==> config.mk <==
export PLATFORM = ihp-sg13g2
export DESIGN_NAME = cpu_init_loader
export DESIGN_NICKNAME = d
export VERILOG_FILES = /design/src/rtl/cpu_init_pkg.sv /design/src/rtl/init_byte_shifter.sv /design/src/rtl/cpu_init_loader.sv
export SDC_FILE = /design/constraint.sdc
export NUM_CORES = 1
export LEC_CHECK = 0
export CAP_MARGIN = 30
export CELL_PAD_IN_SITES_DETAIL_PLACEMENT = 1
export CELL_PAD_IN_SITES_GLOBAL_PLACEMENT = 1
export CORE_ASPECT_RATIO = 0.9
export CORE_UTILIZATION = 40
export DETAILED_ROUTE_END_ITERATION = 12
export DONT_BUFFER_PORTS = 1
export GPL_TIMING_DRIVEN = 0
export PLACE_DENSITY = 0.64
export SLEW_MARGIN = 20
export SYNTH_ARGS = -nofsm -noshare
export SYNTH_HDL_FRONTEND = slang
export SYNTH_SLANG_ARGS = --single-unit
==> constraint.sdc <==
create_clock -name clk -period 2.7 [get_ports clk]
set_input_delay 0.135 -clock clk [delete_from_list [all_inputs] [get_ports clk]]
set_output_delay 0.135 -clock clk [all_outputs]
set_load 0.01 [all_outputs]
==> src/rtl/cpu_init_pkg.sv <==
// Shared command codes, FSM states, payload lengths and target widths for the
// CPU init loader.
package cpu_init_pkg;

  localparam logic [7:0] CMD_BTB   = 8'h01;
  localparam logic [7:0] CMD_BHT   = 8'h02;
  localparam logic [7:0] CMD_REG   = 8'h03;
  localparam logic [7:0] CMD_START = 8'h04;
  localparam logic [7:0] CMD_STOP  = 8'h05;

  typedef enum logic [1:0] {IDLE, ADDR, DATA, HOLD} state_t;
  typedef enum logic [1:0] {TGT_BTB, TGT_BHT, TGT_REG} target_t;

  localparam int BTB_BYTES = 5;
  localparam int BHT_BYTES = 1;
  localparam int REG_BYTES = 4;

  localparam int BTB_W      = 40;
  localparam int BHT_W      = 2;
  localparam int REG_W      = 32;
  localparam int TBL_ADDR_W = 8;
  localparam int REG_ADDR_W = 5;

  localparam int SHIFT_W = 40;
  localparam int CNT_W   = 3;

  function automatic logic [CNT_W-1:0] payload_len(input target_t tgt);
    // NOTE: a default arm keeps the decode total, so no path is left unassigned
    // and no latch or X can leak out of a combinational decode.
    case (tgt)
      TGT_BTB: return CNT_W'(BTB_BYTES);
      TGT_BHT: return CNT_W'(BHT_BYTES);
      default: return CNT_W'(REG_BYTES);
    endcase
  endfunction

endpackage

==> src/rtl/init_byte_shifter.sv <==
// MSB-first byte shift register with a remaining-byte counter; done marks the
// shift that completes the payload. Shared by the BTB, BHT and REG targets.
module init_byte_shifter
  import cpu_init_pkg::*;
(
  input  logic               clk,
  input  logic               rst,
  input  logic               load,
  input  logic [CNT_W-1:0]   load_len,
  input  logic               shift,
  input  logic [7:0]         byte_in,
  output logic [SHIFT_W-1:0] data_next,
  output logic               done
);

  logic [SHIFT_W-1:0] data;
  logic [CNT_W-1:0]   remaining;

  // Value the register takes on this shift; the top captures it on the last byte.
  assign data_next = {data[SHIFT_W-9:0], byte_in};
  assign done      = shift && (remaining == CNT_W'(1));

  // NOTE: sequential state uses non-blocking assignments so every register
  // samples pre-edge values regardless of statement order.
  always_ff @(posedge clk) begin
    if (rst) begin
      data      <= '0;
      remaining <= '0;
    end else if (load) begin
      data      <= '0;
      remaining <= load_len;
    end else if (shift && remaining != '0) begin
      data      <= data_next;
      remaining <= remaining - CNT_W'(1);
    end
  end

endmodule

==> src/rtl/cpu_init_loader.sv <==
// Byte-stream command loader driving the CPU's BTB/BHT/register init ports,
// holding each completed write with rst_switch high for HOLD_CYCLES cycles.
module cpu_init_loader
  import cpu_init_pkg::*;
#(
  parameter int HOLD_CYCLES = 4
) (
  input  logic                  clk,
  input  logic                  rst,
  input  logic                  in_valid,
  input  logic [7:0]            in_data,
  output logic                  in_ready,
  output logic [TBL_ADDR_W-1:0] btb_addr,
  output logic [BTB_W-1:0]      btb_init,
  output logic [TBL_ADDR_W-1:0] bht_addr,
  output logic [BHT_W-1:0]      bht_init,
  output logic [REG_ADDR_W-1:0] reg_addr,
  output logic [REG_W-1:0]      reg_init,
  output logic                  rst_switch,
  output logic                  start_switch,
  output logic                  busy,
  output logic                  err
);

  localparam int HCW = $clog2(HOLD_CYCLES);

  state_t             state;
  target_t            tgt;
  logic [HCW-1:0]     hold_cnt;
  logic               fire;
  logic               sh_load;
  logic               sh_shift;
  logic               sh_done;
  logic [SHIFT_W-1:0] sh_next;

  assign fire     = in_valid && in_ready;
  assign sh_load  = fire && (state == ADDR);
  assign sh_shift = fire && (state == DATA);

  init_byte_shifter u_shifter (
    .clk       (clk),
    .rst       (rst),
    .load      (sh_load),
    .load_len  (payload_len(tgt)),
    .shift     (sh_shift),
    .byte_in   (in_data),
    .data_next (sh_next),
    .done      (sh_done)
  );

  always_ff @(posedge clk) begin
    if (rst) begin
      state        <= IDLE;
      tgt          <= TGT_BTB;
      hold_cnt     <= '0;
      btb_addr     <= '0;
      btb_init     <= '0;
      bht_addr     <= '0;
      bht_init     <= '0;
      reg_addr     <= '0;
      reg_init     <= '0;
      rst_switch   <= 1'b0;
      start_switch <= 1'b0;
      err          <= 1'b0;
      in_ready     <= 1'b1;
      busy         <= 1'b0;
    end else begin
      case (state)
        IDLE: begin
          busy <= 1'b0;
          if (fire) begin
            case (in_data)
              CMD_BTB, CMD_BHT, CMD_REG: begin
                tgt          <= (in_data == CMD_BTB) ? TGT_BTB :
                                (in_data == CMD_BHT) ? TGT_BHT : TGT_REG;
                state        <= ADDR;
                busy         <= 1'b1;
                // The CPU must not run while its tables are rewritten.
                start_switch <= 1'b0;
              end
              CMD_START: start_switch <= 1'b1;
              CMD_STOP:  start_switch <= 1'b0;
              default:   err          <= 1'b1;
            endcase
          end
        end
        ADDR: begin
          if (fire) begin
            case (tgt)
              TGT_BTB: btb_addr <= in_data;
              TGT_BHT: bht_addr <= in_data;
              default: reg_addr <= in_data[REG_ADDR_W-1:0];
            endcase
            state <= DATA;
          end
        end
        DATA: begin
          if (sh_done) begin
            case (tgt)
              TGT_BTB: btb_init <= sh_next[BTB_W-1:0];
              TGT_BHT: bht_init <= sh_next[BHT_W-1:0];
              default: reg_init <= sh_next[REG_W-1:0];
            endcase
            state      <= HOLD;
            hold_cnt   <= HCW'(HOLD_CYCLES - 1);
            rst_switch <= 1'b1;
            in_ready   <= 1'b0;
          end
        end
        HOLD: begin
          // busy stays high for one settle cycle after rst_switch drops.
          if (hold_cnt == '0) begin
            state      <= IDLE;
            rst_switch <= 1'b0;
            in_ready   <= 1'b1;
          end else begin
            hold_cnt <= hold_cnt - HCW'(1);
          end
        end
        default: state <= IDLE;
      endcase
    end
  end

endmodule
; Word level (Yosys, flattened, before mapping)
; Index checks and enable logic that the tools add are counted.
[totals]
ff_bits = 141
inputBits = 11
out_inout_bits = 100
wordCells = 87
[op_classes]
n_addsub = 2
mux = 22
n_bitwise = 2
eq_ne = 16
reduce_logical = 29
[op_table]
columns = operator, count
row1 = AND reduction 3 bit, 11
row2 = equality test 8 x 2 -> 1 bit (second input constant), 2
row3 = equality test 8 x 3 -> 1 bit (second input constant), 2
row4 = 2-to-1 mux 2 bit, 8
row5 = inequality test 2 bit (second input constant), 5
row6 = equality test 8 x 1 -> 1 bit (second input constant), 1
row7 = one-hot mux 2 bit (4 select lines), 1
row8 = zero test 2 bit, 3
row9 = 2-to-1 mux 1 bit, 6
row10 = 2-to-1 mux 3 bit, 2
row11 = one-hot mux 1 bit (2 select lines), 3
row12 = one-hot mux 3 bit (2 select lines), 1
row13 = nonzero test 2 bit, 3
row14 = logical AND 1 bit, 5
row15 = AND reduction 5 bit, 1
row16 = OR reduction 5 bit, 1
row17 = equality test 2 x 1 -> 1 bit (second input constant), 2
row18 = equality test 2 bit (second input constant), 2
row19 = one-hot mux 2 bit (2 select lines), 1
row20 = OR reduction 2 bit, 2
row21 = OR reduction 4 bit, 1
row22 = equality test 3 x 1 -> 1 bit (second input constant), 1
row23 = nonzero test 3 bit, 1
row24 = OR reduction 3 bit, 1
row25 = 4 further kinds, 5

; Logic depth before layout (Yosys ltp)
; Gate-level depths: netlist (run 1).
[logic_depth]
word_depth = 5
depth_mapped = 8
ltp_nobuf = 4

; Hierarchy
; A second synthesis (run 1) with hierarchy kept.
[unflattened]
hier_cells = 629
hier_area_um2 = 11548.6
[by_module_without_submodules]
columns = module, area_per_inst_um2, n_inst, seq_area_each_um2, cells_per_inst
row1 = cpu_init_loader, 8469.6, 1, 5192.8, 484
row2 = init_byte_shifter, 3079.0, 1, 1714.6, 145

; Worst setup path after synthesis (run 1)
; No wires, ideal clock.
[synth_path]
path_kind = register to register
start = register in_ready
end = register state[0]
arrival_time_ns = 0.941
setup_time_ns = 0.122
path_stages_with_launch = 8
required_ns = 2.578
setup_slack_ns = 1.637
period_less_slack_ns = 1.063
path_buffers = 3
cell_sequence = dfrbpq_1 and2_1 buf_2 nand4_1 buf_4 buf_8 a22oi_1 mux2_1
[synth_between]
elab_chain_cells = 5
elab_cells_between_ends = 7
cone_classes = eq/ne (3) / reduce/logical (4)
[synth_lines]
columns = element, line
row1 = "start, declared", cpu_init_loader.sv:12  ; output logic in_ready,
row2 = "start signal, assigned", cpu_init_loader.sv:65  ; in_ready <= 1'b1;
row3 = "start signal, assigned", cpu_init_loader.sv:107  ; in_ready <= 1'b0;
row4 = "start signal, assigned", cpu_init_loader.sv:115  ; in_ready <= 1'b1;
row5 = logical AND 1 bit *, cpu_init_loader.sv:36  ; assign fire = in_valid && in_ready;
row6 = logical AND 1 bit, cpu_init_loader.sv:38  ; assign sh_shift = fire && (state == DATA);
row7 = logical AND 1 bit, init_byte_shifter.sv:21  ; assign done = shift && (remaining == CNT_W'(1));
row8 = inequality test 2 bit (no source line), -
row9 = AND reduction 5 bit (no source line) *, -
row10 = "end signal, assigned", cpu_init_loader.sv:53  ; state <= IDLE;
row11 = "end signal, assigned", cpu_init_loader.sv:76  ; state <= ADDR;
row12 = "end signal, assigned", cpu_init_loader.sv:94  ; state <= DATA;
row13 = "end, declared", cpu_init_loader.sv:27  ; state_t state;
; Every way passes the cells marked *; elsewhere a longest branch is shown, timed or not.
; A chain may end at the register's enable or synchronous reset.

; Worst setup path after layout (run 1)
[layout_path]
start = register in_ready
end = register btb_init[30]
[layout_between]
elab_chain_cells = 4
[layout_lines]
columns = element, line
row1 = logical AND 1 bit, cpu_init_loader.sv:36
row2 = logical AND 1 bit, cpu_init_loader.sv:38
row3 = logical AND 1 bit, init_byte_shifter.sv:21
row4 = AND reduction 3 bit (no source line), -
row5 = "end signal, assigned", cpu_init_loader.sv:100  ; TGT_BTB: btb_init <= sh_next[BTB_W-1:0];
row6 = "end, declared", cpu_init_loader.sv:14  ; output logic [BTB_W-1:0] btb_init,
; No other way between the ends.

==> results.tsv, run 1 <==
metric	value	unit
wire length of the first global-routing pass	46660	um
static leakage	0.9021	uW
cells resized by post-CTS repair	0	
pin count of the biggest net entering global routing	17	
YS warnings	1	
series of cell instances along the critical path	and2_1 > buf_2 > and4_1 > buf_2 > buf_8 > buf_1 > buf_8 > buf_1 > nand3_1 > a21oi_1	
antenna cells	0	
fill cell count	1970	
worst setup skew after layout	0.005404	ns
sink count of the clock tree	141	
DR WL/cell	32.79	um
clock slew seen by the registers of the worst setup and hold paths	0.03	ns
status	complete, but fails checks	
Overall Global Routing Usage	9.745	%
H-tree levels	5	
post-synthesis cell type count	31	
Post-Synthesis Cell Area	12000	um^2
Worst VDD drop	4636	uV
fin area	15170	um^2
clock insertion delay at the later pin of the skew report	0.37	ns
Slowest Stage Delay on Critical Path	0.28	ns
Pre-antenna DRT Iters	4	
number of antenna violations at the first check in global routing	0	
DRC marker count from the first detailed-route iteration	336	
CP startpoint kind	flop	
effective utilization at floorplan	40.58	%
Post-Route Utilization	51.32	%
number of cell rows	43	
total I/O pin count	111	
Total Wirelength	31060	um
type of the setup path with the least slack	flop to flop	
flip-flop cell with the highest count after synthesis	dfrbpq_1	
average via count per standard cell	5.908	
final hold violations	0	
min-delay worst type	input pin to flop	
critical path data required time	2.94	ns
die height	199.3	um
Layout Nets	947	
actual transition at the worst max-transition pin	0.3363	ns
synthesis-to-finish area growth	26.44	%
Die Width	217.6	um
number of endpoints failing setup at the final stage	0	
sequential cell area fraction in the yosys report	57.56	%
tap cell instance count	0	
slew margin rel.	86.59	%
GRT overflow	0	
wire length on Metal3	13300	um
setup repair after global routing missed its margin	false	
share of final-layout standard cells stronger than drive strength 1	10.56	%
worst-path cell with the longest stage delay	buf_1	
average instance area after synthesis	17.75	um^2
f_max	563.6	MHz
DIE AREA	43370	um^2
number of remaining DRC errors	0	
clock tree from TritonCTS	done	
number of global-route vias before repair	6033	
Tmin final	1.774	ns
max-cap viol count	0	
Pins Over Slew Limit	0	
total power per unit cell area	361.3	nW/um^2
remaining antenna violation count after routing	0	
Cells after Synth	676	
biggest fanout along the worst timing path	8	
post-place instance area	13450	um^2
Metal2 wire length	17060	um
arrival time at the worst endpoint	2.01	ns
setup TNS	0	ns
pins over their fanout limit	1	
GPL Wtd Cong	0.5147	
area of the core region	29570	um^2
number of buffers between clock root and the deepest sink	3	
count of state elements after synthesis	141	
Metal4 Routed Length	696	um
violations in the final reports	fanout limit	
overall power of the completed layout	5482	uW
hpwl dp	24000	um
detailed-route via count	5595	
number of input and output port buffers inserted	0	
buffer cell driving the clock tree root	buf_8	
Critical Path End Type	flop	
final clock period utilization by the worst path	65.72	%
Num CTS Buffers	49	
[metal layers]
metal / part of all wire, % / vias up / GRT usage, %
Metal1: - / 2868 / -
Metal4: 2.2 / 0 / 0.09342
Metal5: 0 / - / 0
Metal3: 43 / 103 / 14.87
Metal2: 55 / 2624 / 25.29
[Yosys cell counts, types with 2 or more instances]
library cell	number	area [um^2]
or2_1	5	45.36
and4_1	2	29.03
nor3_2	4	65.32
nand2_1	91	660.4
and2_1	2	18.14
nor2_1	12	87.09
nor3_1	2	18.14
buf_8	23	542.5
nand4_1	4	43.55
inv_1	7	38.10
buf_2	13	117.9
nand2b_1	25	226.8
nand3_1	77	698.5
o21ai_1	79	716.7
buf_1	27	196.0
nor4_2	2	43.55
a21oi_1	138	1252
a22oi_1	2	21.70
buf_4	7	101.6
a221oi_1	3	43.55
dfrbpq_1	141	6907
[repair_timing]
| item | CTS | global route |
|---|---|---|
| setup buffers | 0 | 0 |
| hold buffers | 9 | 0 |
| hold endpoints to repair | 36 | 0 |
[registers in the layout (all words and copies together), names as in the netlist]
signal               cells
reg_addr                 5
err                      1
tgt                      2
start_switch             1
busy                     1
u_shifter.remaining      3
hold_cnt                 2
btb_init                40
bht_addr                 8
rst_switch               1
u_shifter.data          32
bht_init                 2
state                    2
btb_addr                 8
in_ready                 1
reg_init                32
[report_power, final]
part | switching [uW] | internal, uW
registers | 1.20 | 2830
logic | 75.0 | 29.9
clock network | 776 | 1770
[area by class of cell]
class,instances,area (um^2),area share [%]
sequential,141,6907,45.52
multi-input combinational,457,4090,26.95
clock buffer,49,1504,9.913
tie,141,1023,6.744
buffer,70,958.0,6.314
timing repair buffer,69,582.4,3.838
clock inverter,13,70.76,0.4663
inverter,7,38.10,0.2511
[cell usage in the layout (no fill, tap or decap), drive strengths merged, types with 3 or more instances in the layout]
cell           n
buf          179
dfrbpq       141
tiehi        141
a21oi        139
nand2         91
o21ai         79
nand3         77
nand2b        25
inv           20
nor2          12
dlygate4sd3    9
nor3           6
or2            5
nand4          4
a221oi         3
[worst max-delay path, delay by kind of cell, from the launching register on]
kind | cells | cell delay, ns
simple gates | 3 | 0.42
compound gates | 1 | 0.10
flops | 1 | 0.25
buf+inv | 6 | 0.88
[logic make-up (layout without fill, tap and decap cells)]
group,after synthesis,after routing,share of synthesized area [%]
AO/OA/AOI/OAI,224,224,17.18
buffers and inverters,77,208,8.301
flip-flops,141,141,57.56
multiplexers,1,1,0.1512
other,1,141,0.06048
AND/OR/NAND/NOR,232,232,16.75
[metrics by stage]
step / std cells / hold WS (ns) / worst slack, ns
after detailed placement: 876 / 0.2533 / 0.9253
final: 947 / 0.02131 / 0.9257
after floorplan: 816 / 0.2361 / 1.637
after global placement: 816 / 0.2463 / 1.452
after global routing: 947 / 0.01272 / 0.7765
after CTS: 947 / 0.001443 / 0.9085
[worst paths after layout]
path / from / to / slack, ns / cells past startpoint
worst max-delay path: in_ready / btb_init[30] / 0.93 / 10
worst min-delay path: in_data[1] / start_switch / 0.02 / 3
worst max register to register: in_ready / btb_init[30] / 0.93 / 10
worst min register to register: u_shifter.data[28] / u_shifter.data[28] / 0.31 / 2
No activity file was read; power rests on OpenSTA's default activity.
==> run 2: changes to the inputs <==
--- a/config.mk
+++ b/config.mk
@@ -5,6 +5,7 @@
 export SDC_FILE = /design/constraint.sdc
 export NUM_CORES = 1
 export LEC_CHECK = 0
+export ABC_AREA = 1
 export CAP_MARGIN = 30
 export CELL_PAD_IN_SITES_DETAIL_PLACEMENT = 1
 export CELL_PAD_IN_SITES_GLOBAL_PLACEMENT = 1
@@ -13,7 +14,7 @@
 export DETAILED_ROUTE_END_ITERATION = 12
 export DONT_BUFFER_PORTS = 1
 export GPL_TIMING_DRIVEN = 0
-export PLACE_DENSITY = 0.64
+export PLACE_DENSITY = 0.65
 export SLEW_MARGIN = 20
 export SYNTH_ARGS = -nofsm -noshare
 export SYNTH_HDL_FRONTEND = slang
==> constraint.sdc (replaced) <==
create_clock -name clk -period 1.7 [get_ports clk]
set_input_delay 0.085 -clock clk [delete_from_list [all_inputs] [get_ports clk]]
set_output_delay 0.085 -clock clk [all_outputs]
set_load 0.01 [all_outputs]
==> results.tsv, run 2 <==
metric	value	unit	change
total power per unit cell area	625.4	nW/um^2	+73%
actual transition at the worst max-transition pin	0.2748	ns	-0.06143 ns
antenna cells	0		unchanged
GRT overflow	0		unchanged
YS warnings	1		unchanged
cell family with most CP delay	buffers and inverters		
Die Width	208.7	um	-4.1%
type of the setup path with the least slack	flop to flop		
Cells after Synth	589		-13%
slew margin rel.	89.04	%	+2.4 points
count of state elements after synthesis	141		unchanged
final clock period utilization by the worst path	91.90	%	+26 points
arrival time at the worst endpoint	1.80	ns	-0.21 ns
biggest fanout along the worst timing path	8		unchanged
register with the highest flop count	btb_init		
status	complete, but fails checks		
DR WL/cell	31.07	um	-5.3%
share of final-layout standard cells stronger than drive strength 1	10.68	%	+0.12 points
post-place instance area	12160	um^2	-9.6%
Post-Route Utilization	53.14	%	+1.8 points
Pins Over Slew Limit	0		unchanged
number of buffers between clock root and the deepest sink	3		unchanged
DRC marker count from the first detailed-route iteration	167		-50%
count of buffering cells on the critical path with inverters included	4		-2
number of cell rows	40		-7.0%
die height	191.3	um	-4.0%
pins over their fanout limit	1		unchanged
Num CTS Buffers	49		unchanged
library cell with the highest instance count after synthesis	a21oi_1		
final hold violations	0		unchanged
number of input and output port buffers inserted	0		unchanged
worst-path cell with the longest stage delay	dfrbpq_1		
Layout Nets	843		-11%
clock tree from TritonCTS	done		
H-tree levels	5		unchanged
Tmin final	1.562	ns	-0.2120 ns
post-synthesis cell type count	26		-16%
number of remaining DRC errors	0		unchanged
top-area cell type share of the netlist area	63.62	%	+6.1 points
remaining antenna violation count after routing	0		unchanged
average via count per standard cell	5.591		-5.4%
number of antenna violations at the first check in global routing	0		unchanged
number of global-route vias before repair	5104		-15%
largest registers	btb_init: 40 flops, reg_init: 32 flops, u_shifter.data: 32 flops		
hpwl dp	19890	um	-17%
setup TNS	0	ns	unchanged
worst setup skew after layout	0.006630	ns	+0.001225 ns
Overall Global Routing Usage	8.861	%	-0.88 points
tap cell instance count	0		unchanged
Pre-antenna DRT Iters	4		unchanged
area of the core region	26200	um^2	-11%
synthesis-to-finish area growth	28.23	%	
DIE AREA	39920	um^2	-8.0%
most common library cell in the layout ignoring fill and taps	a21oi_1		
Worst R2R Path Depth	9		-1
number of cells on the worst hold path	4		+1
detailed-route via count	4713		-16%
buffer cell driving the clock tree root	buf_8		
CP startpoint kind	flop		
Worst VDD drop	7615	uV	+64%
Critical Path End Type	flop		
GPL Wtd Cong	0.5030		-2.3%
violations in the final reports	fanout limit		
Commonest cells post-synth	142 x a21oi_1, 141 x dfrbpq_1, 128 x o21ai_1, 75 x inv_1, 20 x nand2_1		
cell taking the most area after synthesis	dfrbpq_1		
average instance area after synthesis	18.43	um^2	+3.8%
effective utilization at floorplan	41.44	%	+0.86 points
max reg flops	40		unchanged
static leakage	0.7781	uW	-14%
clock insertion delay at the later pin of the skew report	0.37	ns	about the same
critical path data required time	1.94	ns	-1.00 ns
Total Wirelength	26190	um	-16%
setup repair after global routing missed its margin	false		
series of cell instances along the critical path	nand2_2 > nor3_2 > nand2_1 > buf_2 > buf_1 > buf_2 > buf_1 > o21ai_1 > a21oi_1		
clock slew seen by the registers of the worst setup and hold paths	0.02	ns	about the same
flip-flop cell with the highest count after synthesis	dfrbpq_1		
f_max	640.1	MHz	+14%
sequential cell area fraction in the yosys report	63.62	%	+6.1 points
critical path depth	9		-1
Synth area leaders	dfrbpq_1 64%, a21oi_1 12%, o21ai_1 11%		
min-delay worst type	input pin to flop		
commonest cells after routing, fill and taps aside	142 x a21oi_1, 141 x dfrbpq_1, 141 x tiehi		
fill cell count	1697		-14%
Post-Synthesis Cell Area	10860	um^2	-9.5%
total I/O pin count	111		unchanged
fin area	13920	um^2	-8.3%
Slowest Stage Delay on Critical Path	0.23	ns	-0.05 ns
max-cap viol count	0		unchanged
sink count of the clock tree	141		unchanged
pin count of the biggest net entering global routing	17		unchanged
area used by multi-input combinational logic	2948	um^2	-28%
wire length of the first global-routing pass	38920	um	-17%
number of endpoints failing setup at the final stage	0		unchanged
FF+latch area	6907	um^2	unchanged
-- run 2: logic make-up after synthesis --
family	after synthesis	share of synthesized area, %
flops	141	63.62
other cells	1	0.06684
buf+inv	123	9.158
compound gates	273	22.93
simple gates	51	4.228
-- run 2: final timing paths --
check	from	endpoint	slack, ns
worst max-delay path	in_ready	u_shifter.data[21]	0.14
worst min register to register	u_shifter.data[29]	u_shifter.data[29]	0.29
worst max register to register	in_ready	u_shifter.data[21]	0.14
worst min-delay path	rst	reg_init[29]	0.07
-- run 2: power by group --
group | total (uW) | switching (uW) | internal, uW
Clock | 4030 | 1220 | 2810
Combinational | 174 | 133 | 40.5
Sequential | 4510 | 4.64 | 4500
Total | 8710 | 1360 | 7350
-- run 2: tightest hold or removal path: stages --
cell     delay (ns)
inv_1          0.11
buf_1          0.13
o21ai_1        0.05
a21oi_1        0.03
-- run 2: layout make-up --
type,count,share of cell area [%]
Clock inverter,13,0.5083
Sequential cell,141,49.62
Inverter,77,3.063
Buffer,46,4.079
Timing Repair Buffer,52,3.402
Clock buffer,49,10.80
Multi-Input combinational cell,324,21.18
Tie cell,141,7.350
-- run 2: metrics by stage --
stage               power (uW)  hold slack (ns)  setup slack (ns)  std cells
floorplan                 4641           0.1968            0.6722        729
global placement          4678           0.2119            0.4208        729
detailed placement        4690           0.2118          -0.08645        768
CTS                       8729          0.06227           0.01137        840
global route              8922          0.07050         0.0009313        843
finish                    8707          0.07062            0.1377        843
-- run 2: repair_timing --
action / 4_1_cts / 5_1_grt
endpoints found under the hold margin: 33 / 0
hold buffers: 10 / 0
setup buffers: 0 / 3
resized for setup: 1 / 2
setup endpoints to repair: 29 / 29
pin swaps: 0 / 1
-- run 2: per-layer routing --
layer   vias to the layer above  wire length (um)  GRT usage (%)
Metal5                        -                 0              0
Metal3                       50             11100          13.70
Metal4                        0               381         0.1649
Metal1                     2476                 -              -
Metal2                     2187             14710          22.42
